--- config.mk ---
export PLATFORM = asap7
export DESIGN_NAME = dot_result_buffer
export DESIGN_NICKNAME = d
export VERILOG_FILES = /design/src/rtl/dot_pkg.sv /design/src/rtl/dot_fifo_core.sv /design/src/rtl/dot_result_buffer.sv
export SDC_FILE = /design/constraint.sdc
export NUM_CORES = 1
export LEC_CHECK = 0
export ABC_AREA = 1
export ABC_CLOCK_PERIOD_IN_PS = 260
export BUFFER_PORTS_ARGS = -buffer_cell BUFx2_ASAP7_75t_R
export CORE_MARGIN = 2
export CORE_UTILIZATION = 55
export CORNER = BC
export CTS_CLUSTER_SIZE = 40
export DETAILED_ROUTE_END_ITERATION = 10
export PLACE_DENSITY = 0.75
export SLEW_MARGIN = 20
export SYNTH_ARGS = -nofsm -noshare
export SYNTH_HDL_FRONTEND = slang
export SYNTH_SLANG_ARGS = --single-unit
--- constraint.sdc ---
# times in ps, capacitances in fF
create_clock -name clk -period 260 [get_ports clk]
set_input_delay 13 -clock clk [delete_from_list [all_inputs] [get_ports clk]]
set_output_delay 13 -clock clk [all_outputs]
set_load 3 [all_outputs]
--- src/rtl/dot_pkg.sv ---
// Constants shared by the dot-product datapath and its result buffer.
// DOT_W is the dot-product result width that both stages agree on.
package dot_pkg;

    localparam int DOT_W         = 18;
    localparam int BYTE_W        = 8;
    localparam int DOT_BUF_DEPTH = 4;

endpackage

--- src/rtl/dot_fifo_core.sv ---
// Storage, pointers and fill count for the dot-product result buffer.
// Also decides whether an incoming write is accepted or dropped.
module dot_fifo_core #(
    parameter int DEPTH  = 4,
    parameter int DATA_W = 18,
    localparam int PTR_W = $clog2(DEPTH),
    localparam int CNT_W = PTR_W + 1
) (
    input  logic              clk,
    input  logic              reset,
    input  logic [DATA_W-1:0] i_wr_data,
    input  logic              i_wr_req,
    input  logic              i_rd_req,
    output logic [DATA_W-1:0] o_rd_data,
    output logic              o_valid,
    output logic [CNT_W-1:0]  o_count,
    output logic              o_push,
    output logic              o_drop
);

    localparam logic [CNT_W-1:0] FULL_CNT = CNT_W'(DEPTH);

    logic [DATA_W-1:0] r_mem [DEPTH];
    logic [PTR_W-1:0]  r_wr_ptr;
    logic [PTR_W-1:0]  r_rd_ptr;
    logic [CNT_W-1:0]  r_count;

    logic w_full;
    logic w_pop;
    logic w_push;

    // A full buffer still takes a write when the head leaves in the same cycle.
    assign w_full = (r_count == FULL_CNT);
    assign w_pop  = o_valid && i_rd_req;
    assign w_push = i_wr_req && (!w_full || w_pop);

    always_ff @(posedge clk or posedge reset) begin
        if (reset) begin
            r_wr_ptr <= '0;
            r_rd_ptr <= '0;
            r_count  <= '0;
        end else begin
            if (w_push) r_wr_ptr <= r_wr_ptr + 1'b1;
            if (w_pop)  r_rd_ptr <= r_rd_ptr + 1'b1;
            case ({w_push, w_pop})
                2'b10:   r_count <= r_count + 1'b1;
                2'b01:   r_count <= r_count - 1'b1;
                default: r_count <= r_count;
            endcase
        end
    end

    // Storage is not reset; the head is masked whenever the buffer is empty.
    always_ff @(posedge clk) begin
        if (w_push) r_mem[r_wr_ptr] <= i_wr_data;
    end

    assign o_valid   = (r_count != '0);
    assign o_rd_data = o_valid ? r_mem[r_rd_ptr] : '0;
    assign o_count   = r_count;
    assign o_push    = w_push;
    assign o_drop    = i_wr_req && w_full && !w_pop;

endmodule

--- src/rtl/dot_result_buffer.sv ---
// Result buffer behind the dot-product stage: FIFO plus a sticky drop flag
// and a running maximum of every accepted result.
module dot_result_buffer
    import dot_pkg::*;
#(
    parameter int DEPTH  = DOT_BUF_DEPTH,
    parameter int DATA_W = DOT_W
) (
    input  logic                     clk,
    input  logic                     reset,
    input  logic [DATA_W-1:0]        in_data,
    input  logic                     in_run,
    output logic [DATA_W-1:0]        out_data,
    output logic                     out_valid,
    input  logic                     out_ready,
    output logic [$clog2(DEPTH):0]   count,
    output logic                     overflow,
    input  logic                     clr_ovf,
    output logic [DATA_W-1:0]        max_data
);

    logic w_push;
    logic w_drop;
    logic r_overflow;
    logic [DATA_W-1:0] r_max;

    dot_fifo_core #(
        .DEPTH  (DEPTH),
        .DATA_W (DATA_W)
    ) u_core (
        .clk       (clk),
        .reset     (reset),
        .i_wr_data (in_data),
        .i_wr_req  (in_run),
        .i_rd_req  (out_ready),
        .o_rd_data (out_data),
        .o_valid   (out_valid),
        .o_count   (count),
        .o_push    (w_push),
        .o_drop    (w_drop)
    );

    // A drop in the same cycle as a clear keeps the flag set.
    always_ff @(posedge clk or posedge reset) begin
        if (reset) begin
            r_overflow <= 1'b0;
            r_max      <= '0;
        end else begin
            if (w_drop)       r_overflow <= 1'b1;
            else if (clr_ovf) r_overflow <= 1'b0;
            if (w_push && (in_data > r_max)) r_max <= in_data;
        end
    end

    assign overflow = r_overflow;
    assign max_data = r_max;

endmodule

Word-level counts from Yosys, hierarchy flattened
Memory sizes are Yosys's and may differ from the RTL's.
Index checks and enable logic that the tools add are counted.
- $add $sub $neg: 4
- multiply operators: 0
- div/mod/pow operators: 0
- magnitude comparators: 1
- eq/ne operators: 3
- shift-type cells: 0
- mux-type cells: 6
- bitwise gates (word level): 0
- reductions and logical operators: 11
- operator list (kind ; number):
    $gt A18 B18 Y1 ; 1
    $mux W18 ; 1
    $pmux W3 S2 ; 1
    $logic_and A1 B1 Y1 ; 5
    $add A2 B1 Y2 const B ; 2
    $mux W1 ; 4
    $reduce_bool A2 Y1 ; 2
    $add A3 B1 Y3 const B ; 1
    $eq A3 B3 Y1 const B ; 1
    $reduce_bool A3 Y1 ; 1
    $sub A3 B1 Y3 const B ; 1
    $eq A2 B1 Y1 const B ; 1
    $eq A2 B2 Y1 const B ; 1
    $logic_not A1 Y1 ; 2
    $logic_or A1 B1 Y1 ; 1
- bits in registers: 26
- latch bits: 0
- memory bits (writable): 72
- memory bits (read-only): 0
- output and inout port bits: 41
- logic and storage cells: 31
- memories kept: 1
- memories (name ; words ; bits a word ; rd ports ; clocked after Yosys merged registers in ; write ports ; line ; text):
    u_core.r_mem ; 4 ; 18 ; 1 ; 0 ; 1 ; dot_fifo_core.sv:23 ; logic [DATA_W-1:0] r_mem [DEPTH];

Depth between registers and ports, before layout
Gate-level depths: netlist of the first run.
- word-level depth: 6
- mapped depth: 11

By module
Synthesis of the first run repeated with hierarchy kept, for this count alone.
- cell total of the unflattened synthesis: 612
- area, all modules: 82.158 µm²
- by module, submodules not included (module ; instances ; cells an instance ; area an instance (µm²) ; seq. area each (µm²)):
    dot_fifo_core ; 1 ; 385 ; 53.407 ; 23.649
    dot_result_buffer ; 1 ; 227 ; 28.752 ; 7.203

Least setup slack after synthesis of the first run
No wires, ideal clock.
- path kind: register to register
- from: register r_max[17] (netlist: max_data[17])
- to: register r_max[1] (netlist: max_data[1])
- setup time: 14.9 ps
- arrival: 213.9 ps
- required time: 245.1 ps
- path slack: 31.2 ps
- cell stages (with the launch flop): 11
- clock period less this slack: 228.8 ps
- path through: DFFASRHQNx1 > XOR2x2 > NAND2x2 > NOR2x2 > NAND2x2 > INVx4 > AOI21x1 > AOI21x1 > BUFx12f > NAND2x1 > NAND2x2
- cells in the longest elaborated chain, start to end: 2
- ends and longest elaborated chain (item ; line ; text):
    start, declared ; dot_result_buffer.sv:25 ; logic [DATA_W-1:0] r_max;
    start signal, assigned ; dot_result_buffer.sv:51 ; if (w_push && (in_data > r_max)) r_max <= in_data;
    $gt A18 B18 Y1 ; dot_result_buffer.sv:51 ;
    $logic_and A1 B1 Y1 ; dot_result_buffer.sv:51 ;
No other way between the ends.
A chain may end at the register's enable or synchronous reset.

Worst setup path after layout of the first run
- from: register u_core.r_rd_ptr[1]
- to: output out_data[1]
- cells in the longest elaborated chain, start to end: 2
- ends and longest elaborated chain (item ; line ; text):
    start, declared ; dot_fifo_core.sv:25 ; logic [PTR_W-1:0] r_rd_ptr;
    start signal, assigned ; dot_fifo_core.sv:44 ; if (w_pop) r_rd_ptr <= r_rd_ptr + 1'b1;
    $mem_v2 Z4 W18 ; -- ;
    $mux W18 ; dot_fifo_core.sv:59 ; assign o_rd_data = o_valid ? r_mem[r_rd_ptr] : '0;
    end, declared ; dot_result_buffer.sv:13 ; output logic [DATA_W-1:0] out_data,
No other way between the ends.

==> implementation parameters, run 1 <==
Parameter                              Value

Outcome
  Run status    complete, no violations

CTS
  Skew-Pair Late Insertion Delay    51 ps
  Num CTS Buffers    9
  Cell chosen for the clock root    BUFx4_ASAP7_75t_R
  Number of buffers on the longest clock path    2
  Number of sinks driven by the clock tree    98
  CTS tree    built
  Quantity of gates resized following cts    0
  H-tree Lvls    3
  Buffers inserted during post-CTS setup optimization    0
  Clock-pin slew on the worst setup and hold paths    26 ps

Floorplan
  Vert. Die Dim    16.2 µm
  Row cnt    44
  Die span in x    16.2 µm
  Starting density of the core    0.568
  Core area    144 µm²
  Overall die area    262 µm²
  I/O pin count    64

Worst setup path
  Worst endpoint required time    247 ps
  Arrival time of the worst setup path    226 ps
  Type of the worst setup path    reg2out
  Crit-path max FO    26
  Category of the worst setup path launch point    flip-flop
  Crit. End Element    output port

Logic synthesis
  Post-Syn Area    81.6 µm²
  Synth Flop Type    DFFHQNx1_ASAP7_75t_R
  Post-synth top area share    0.257
  Most area-consuming cells after synthesis    DFFHQNx1_ASAP7_75t_R (26%), NAND2x1_ASAP7_75t_R (15%), DFFASRHQNx1_ASAP7_75t_R (12%)
  Part of the Yosys area used for sequential elements    0.378
  Ranking of synthesized cells by instance count    NAND2x1_ASAP7_75t_R (143), AO21x1_ASAP7_75t_R (76), DFFHQNx1_ASAP7_75t_R (72), OA21x2_ASAP7_75t_R (72), INVx1_ASAP7_75t_R (41)
  Post-synthesis async set-or-reset flop share    0.265
  Most common cell in the synthesized netlist    NAND2x1_ASAP7_75t_R
  Cell count after synthesis    620
  Number of warnings issued by yosys    1
  Post-synth cell types    30
  Post-synthesis register bit count    98
  Average footprint of a synthesized cell    0.132 µm²
  Most area-hungry cell type in the Yosys netlist    DFFHQNx1_ASAP7_75t_R

Global routing
  First-pass GRT wire length    2480 µm
  Global-route total usage across every layer    0.0712
  Remaining Overflow, GRT    0
  Maximum number of pins on one net before global-route repair    38
  Via count of the first global-routing pass    5172

Placement
  Dpl ws    31.9 ps
  Placer's final routability congestion estimate    0.532
  Detailed-placement wirelength estimate    1050 µm
  Post-Place Cells    758
  PortBufs    63
  Placed Area    86.3 µm²

STA
  Post-route fraction of the period consumed by the critical path    0.918
  Final Hold Violating Endpoints    0
  Worst setup slack after layout    21.4 ps
  Setup TNS after final layout    0 ps
  Worst clock skew    5.30 ps
  Minimum period implied by the final worst setup slack    239 ps
  Unrepaired setup endpoints after global routing    no
  Actual slew at the worst max-slew pin    165 ps
  Max Clk Rate    4190 MHz
  Relative slew slack    0.484
  Final count of pins violating max slew    0
  Setup violation total in the final timing report    0

Detailed routing
  DR vias    5424
  Drt pass-1 iters    4
  Post-DRT Antenna Nets    0
  Count of unresolved DRC violations after routing    0
  WL/cell    1.84 µm
  DRC violation total after the first TritonRoute iteration    86
  Via density    6.64
  Total detailed-routing wirelength    1510 µm

Pwr
  Pwr Density    42100 mW/mm²
  Overall Power    0.00386 W
  P_leak    52.8 nW
  Largest vdd supply drop    8410 µV

Final layout
  Layout Area Growth over Synthesis    12.4%
  Antenna fix cells    0
  Count of fill cells added during filler insertion    753
  Count of nets after finishing    748
  Area occupied by multi-input gates    43.8 µm²
  Final instance area    91.7 µm²
  Number of standard cells in the layout, taps in and fillers out    817
  Share of final-layout standard cells stronger than drive strength 1    0.366
  Area used by sequential logic in the layout    30.9 µm²

Min path
  Type of the worst min-delay path    in2reg

Run
  # Max-Cap Violations    0
==> kinds of logic (layout without fill, tap and decap cells) <==
kind of cell	after synthesis	count (layout)	share of synthesized area
AO/OA/AOI/OAI	194	194	0.238
XOR/XNOR	32	32	0.0629
adder cells (fa/ha/maj)	1	1	0.00161
buffers and inverters	93	177	0.0845
flip-flops	98	98	0.378
other	1	26	0.000536
AND/OR/NAND/NOR	201	201	0.234
==> area by class of cell <==
type	instances	area share
multi-input combinational	428	0.478
sequential	98	0.336
timing repair buffer	119	0.100
tap	88	0.0280
clock buffer	14	0.0224
inverter	43	0.0213
tie	26	0.0124
clock inverter	1	0.00127
==> what timing repair did <==
item,in CTS,in global routing
setup endpoints to repair,0,0
endpoints found under the hold margin,92,12
hold buffers,39,5
==> power by group <==
part           switching (W)  internal, W  total [W]
clock network       0.000194     0.000208   0.000401
logic                0.00110      0.00107    0.00217
registers           0.000241      0.00104    0.00128
==> state kept, by name, indices dropped and copies added (netlist names) <==
signal and count:
u_core.r_mem 72, max_data 18, u_core.o_count 3, u_core.r_rd_ptr 2
u_core.r_wr_ptr 2, overflow 1
==> placed cells by master (no fill, tap or decap), types with 2 or more instances in the layout <==
cell	n
OR3x1_ASAP7_75t_R	4
NOR2x2_ASAP7_75t_R	3
AO21x1_ASAP7_75t_R	76
XOR2x2_ASAP7_75t_R	21
BUFx3_ASAP7_75t_R	6
OAI22x1_ASAP7_75t_R	2
OAI21x1_ASAP7_75t_R	13
BUFx12_ASAP7_75t_R	2
NAND2x2_ASAP7_75t_R	18
TIEHIx1_ASAP7_75t_R	26
XNOR2x2_ASAP7_75t_R	11
BUFx2_ASAP7_75t_R	107
AND2x2_ASAP7_75t_R	5
DFFASRHQNx1_ASAP7_75t_R	26
BUFx4f_ASAP7_75t_R	2
BUFx6f_ASAP7_75t_R	6
NAND2x1_ASAP7_75t_R	143
NOR2x1_ASAP7_75t_R	21
INVx1_ASAP7_75t_R	41
BUFx4_ASAP7_75t_R	9
NAND3x1_ASAP7_75t_R	2
AND3x1_ASAP7_75t_R	2
DFFHQNx1_ASAP7_75t_R	72
NOR3x1_ASAP7_75t_R	2
AOI21x1_ASAP7_75t_R	30
OA21x2_ASAP7_75t_R	72
==> layer usage <==
metal	GRT usage	routed length, µm	up-vias
M5	0.0186	47	0
M6	0	0	0
M4	0.0206	147	52
M2	0.159	565	2933
M7	0	0	-
M1	-	-	2162
M3	0.147	744	277
==> stage by stage <==
stage / utilization / hold WS, ps
6_report: 0.638 / 0.737
5_1_grt: 0.638 / 0.0387
4_1_cts: 0.636 / 0.00734
3_5_place_dp: 0.601 / 20.6
3_3_place_gp: 0.601 / 20.3
2_1_floorplan: - / 7.89
==> worst max-delay path: stages, from the launching register on <==
cell and delay (ps):
DFFASRHQNx1_ASAP7_75t_R 45, INVx1_ASAP7_75t_R 28, BUFx6f_ASAP7_75t_R 30, AO21x1_ASAP7_75t_R 21, AO21x1_ASAP7_75t_R 17, AOI21x1_ASAP7_75t_R 9
BUFx2_ASAP7_75t_R 20
==> final timing paths <==
| path | startpoint | cells after the start | end | slack (ps) |
|---|---|---|---|---|
| worst min register to register | u_core.r_mem[1][4] | 2 | u_core.r_mem[1][4] | 45 |
| worst min-delay path | in_data[5] | 4 | max_data[5] | 0.7 |
| worst max register to register | u_core.o_count[0] | 8 | u_core.r_mem[1][12] | 24 |
| max in group asynchronous | reset | 2 | max_data[1] | 231 |
| worst max-delay path | u_core.r_rd_ptr[1] | 6 | out_data[1] | 21 |
| min in group asynchronous | reset | 2 | max_data[13] | 2 |
Note: power is estimated with default switching activity, not from simulation.
==> run 2, diff against run 1 <==
--- a/config.mk
+++ b/config.mk
@@ -8,6 +8,7 @@
 export ABC_AREA = 1
 export ABC_CLOCK_PERIOD_IN_PS = 260
 export BUFFER_PORTS_ARGS = -buffer_cell BUFx2_ASAP7_75t_R
+export CORE_ASPECT_RATIO = 1.2
 export CORE_MARGIN = 2
 export CORE_UTILIZATION = 55
 export CORNER = BC
==> run 2 against run 1 <==
Net effect: first-iteration DRC count down 35%; clock power shrank 6.7%; sequential power hardly changed; largest cell class unchanged.
==> implementation parameters, run 2 (same netlist as run 1, synthesis figures left out) <==
Parameter                              Value

Detailed routing
  Via density    6.58 (was 6.64)
  WL/cell    1.89 µm (was 1.84 µm)
  DR vias    5477 (was 5424)
  Drt pass-1 iters    2 (was 4)
  Post-DRT Antenna Nets    0 (unchanged)
  Total detailed-routing wirelength    1570 µm (was 1510 µm)
  DRC violation total after the first TritonRoute iteration    56 (was 86)
  Count of unresolved DRC violations after routing    0 (unchanged)

Worst setup path
  Category of the worst setup path launch point    flip-flop (unchanged)
  Cell at the slowest stage of the critical path    DFFASRHQNx1_ASAP7_75t_R (unchanged)
  CP cell instances    INVx1 -> BUFx6f -> AO21x1 -> AO21x1 -> AOI21x1 -> BUFx2 (unchanged)
  Family with the most delay on the worst path    buffers and inverters (unchanged)
  Buf/Inv on CP    3 (unchanged)
  Worst endpoint required time    247 ps (about the same)
  Type of the worst setup path    reg2out (unchanged)
  Most frequent cell on the critical path    AO21x1_ASAP7_75t_R (unchanged)
  Crit-path max FO    22 (was 26)
  Crit. End Element    output port (unchanged)
  Slack of the worst reg-to-reg path    32 ps (was 24 ps)
  Arrival time of the worst setup path    236 ps (was 226 ps)
  Worst path max stage delay    45 ps (about the same)

STA
  Final Hold Violating Endpoints    0 (unchanged)
  Worst clock skew    3.61 ps (was 5.30 ps)
  Max Clk Rate    4020 MHz (was 4190 MHz)
  Final count of pins violating max slew    0 (unchanged)
  Post-route fraction of the period consumed by the critical path    0.957 (was 0.918)
  Minimum period implied by the final worst setup slack    249 ps (was 239 ps)
  Relative slew slack    0.469 (was 0.484)
  Setup TNS after final layout    0 ps (unchanged)
  Actual slew at the worst max-slew pin    170 ps (was 165 ps)
  Unrepaired setup endpoints after global routing    no (unchanged)
  Setup violation total in the final timing report    0 (unchanged)

Placement
  Placer's final routability congestion estimate    0.543 (was 0.532)
  Detailed-placement wirelength estimate    1080 µm (was 1050 µm)
  Placed Area    86.8 µm² (was 86.3 µm²)
  PortBufs    63 (unchanged)

Floorplan
  Die span in x    15.1 µm (was 16.2 µm)
  Core area    143 µm² (was 144 µm²)
  Overall die area    262 µm² (about the same)
  Row cnt    48 (was 44)
  I/O pin count    64 (unchanged)
  Starting density of the core    0.572 (was 0.568)
  Vert. Die Dim    17.3 µm (was 16.2 µm)

Pwr
  Relative contribution of the clock network to total power    0.097 (was 0.104)
  Register share of total power    0.331 (was 0.333)
  P_leak    53.0 nW (was 52.8 nW)
  Largest vdd supply drop    14200 µV (was 8410 µV)
  Sw frac    0.407 (was 0.399)
  Net switching power    0.00157 W (was 0.00154 W)
  Combinational group share of total power    0.572 (was 0.563)
  Internal power    0.00228 W (was 0.00232 W)
  Pwr Density    41600 mW/mm² (was 42100 mW/mm²)

CTS
  Clock-pin slew on the worst setup and hold paths    23 ps (was 26 ps)
  Number of sinks driven by the clock tree    98 (unchanged)
  Number of buffers on the longest clock path    2 (unchanged)
  H-tree Lvls    3 (unchanged)
  Cell chosen for the clock root    BUFx4_ASAP7_75t_R (unchanged)
  CTS tree    built (unchanged)
  Skew-Pair Late Insertion Delay    49 ps (was 51 ps)
  Quantity of gates resized following cts    0 (unchanged)
  Num CTS Buffers    9 (unchanged)

Run
  # Max-Cap Violations    0 (unchanged)

Final layout
  Count of fill cells added during filler insertion    726 (was 753)
  Share of the core filled with cells in the final layout    0.649 (was 0.638)
  Count of nets after finishing    754 (was 748)
  Most common cell after layout, fill and taps aside    NAND2x1_ASAP7_75t_R (unchanged)
  Leading cell types in the layout, fill and taps excluded    NAND2x1_ASAP7_75t_R (143), BUFx2_ASAP7_75t_R (108), AO21x1_ASAP7_75t_R (76), OA21x2_ASAP7_75t_R (72), DFFHQNx1_ASAP7_75t_R (72) (was NAND2x1_ASAP7_75t_R (143), BUFx2_ASAP7_75t_R (107), AO21x1_ASAP7_75t_R (76), OA21x2_ASAP7_75t_R (72), DFFHQNx1_ASAP7_75t_R (72))
  Layout Area Growth over Synthesis    13.5% (was 12.4%)
  Register with the highest flop count    u_core.r_mem (unchanged)
  Number of flip-flops under the largest register name    72 (unchanged)
  Antenna fix cells    0 (unchanged)
  Final instance area    92.7 µm² (was 91.7 µm²)
  Share of final-layout standard cells stronger than drive strength 1    0.372 (was 0.366)

Global routing
  Via count of the first global-routing pass    5250 (was 5172)
  First-pass GRT wire length    2550 µm (was 2480 µm)
  Maximum number of pins on one net before global-route repair    38 (unchanged)
  Remaining Overflow, GRT    0 (unchanged)
  Global-route total usage across every layer    0.0730 (was 0.0712)

Min path
  Type of the worst min-delay path    in2async (was in2reg)

Outcome
  Run status    complete, no violations (unchanged)
[run 2: cell types whose count changed in the layout (fill, tap and decap cells not counted)]
cell | previous run | this run
BUFx3_ASAP7_75t_R | 6 | 11
BUFx12_ASAP7_75t_R | 2 | 0
CKINVDCx5p33_ASAP7_75t_R | 0 | 2
INVx3_ASAP7_75t_R | 1 | 3
BUFx2_ASAP7_75t_R | 107 | 108
BUFx4f_ASAP7_75t_R | 2 | 1
[run 2: final timing paths]
check | start | end | cells after the start
max in group asynchronous | reset | max_data[2] | 2
setup reg to reg | max_data[13] | max_data[8] | 10
setup / recovery | u_core.r_rd_ptr[1] | out_data[4] | 6
min in group clk | in_data[17] | max_data[17] | 4
hold / removal | reset | max_data[12] | 2
hold reg to reg | u_core.r_mem[2][15] | u_core.r_mem[2][15] | 2
[run 2: layer usage]
layer | share of wire | up-vias | global-route usage | routed length [µm]
M7 | 0 | - | 0 | 0
M6 | 0 | 0 | 0 | 0
M5 | 0.031 | 0 | 0.0198 | 48
M4 | 0.085 | 47 | 0.0218 | 133
M3 | 0.52 | 252 | 0.155 | 813
M2 | 0.37 | 3003 | 0.156 | 578
M1 | - | 2175 | - | -
[run 2: layout make-up]
type / count / area (µm²) / area share
clock buffers: 11 / 1.47 / 0.0159
clock inverters: 5 / 0.904 / 0.00976
inverters: 43 / 1.95 / 0.0211
multi-input cells: 428 / 43.8 / 0.473
flip-flops and latches: 98 / 30.9 / 0.333
well taps: 96 / 2.80 / 0.0302
tie cells: 26 / 1.14 / 0.0123
repair buffers: 125 / 9.71 / 0.105
[run 2: worst register-to-register path, stage delays in order, from the launching register on]
cell and delay, ps:
DFFASRHQNx1_ASAP7_75t_R 59, XOR2x2_ASAP7_75t_R 35, NAND2x2_ASAP7_75t_R 9, NOR2x2_ASAP7_75t_R 12, NAND2x2_ASAP7_75t_R 13, INVx4_ASAP7_75t_R 10, AOI21x1_ASAP7_75t_R 9, AOI21x1_ASAP7_75t_R 11
BUFx3_ASAP7_75t_R 30, NAND2x1_ASAP7_75t_R 17, NAND2x2_ASAP7_75t_R 9
[run 2: power by group through the flow]
stage	Combinational, W	Clock [W]	Sequential [W]
floorplan	0.00188	0	0.00127
global placement	0.00218	0	0.00129
detailed placement	0.00220	0	0.00130
CTS	0.00223	0.000376	0.00128
global route	0.00231	0.000393	0.00129
finish	0.00221	0.000374	0.00128
[run 2: timing repair]
item / CTS / global route
setup endpoints to repair: 8 / 0
endpoints found under the hold margin: 93 / 6
setup buffers: 2 / 0
hold buffers: 41 / 4
[run 2: per-stage QoR]
step	hold WS [ps]	instances	total power, W	worst slack (ps)
CTS	0.0247	828	0.00388	12.2
floorplan	7.89	645	0.00315	31.2
detailed placement	20.7	769	0.00350	0.616
global route	0.780	832	0.00400	1.97
global placement	20.3	769	0.00347	2.76
finish	1.26	832	0.00386	11.2
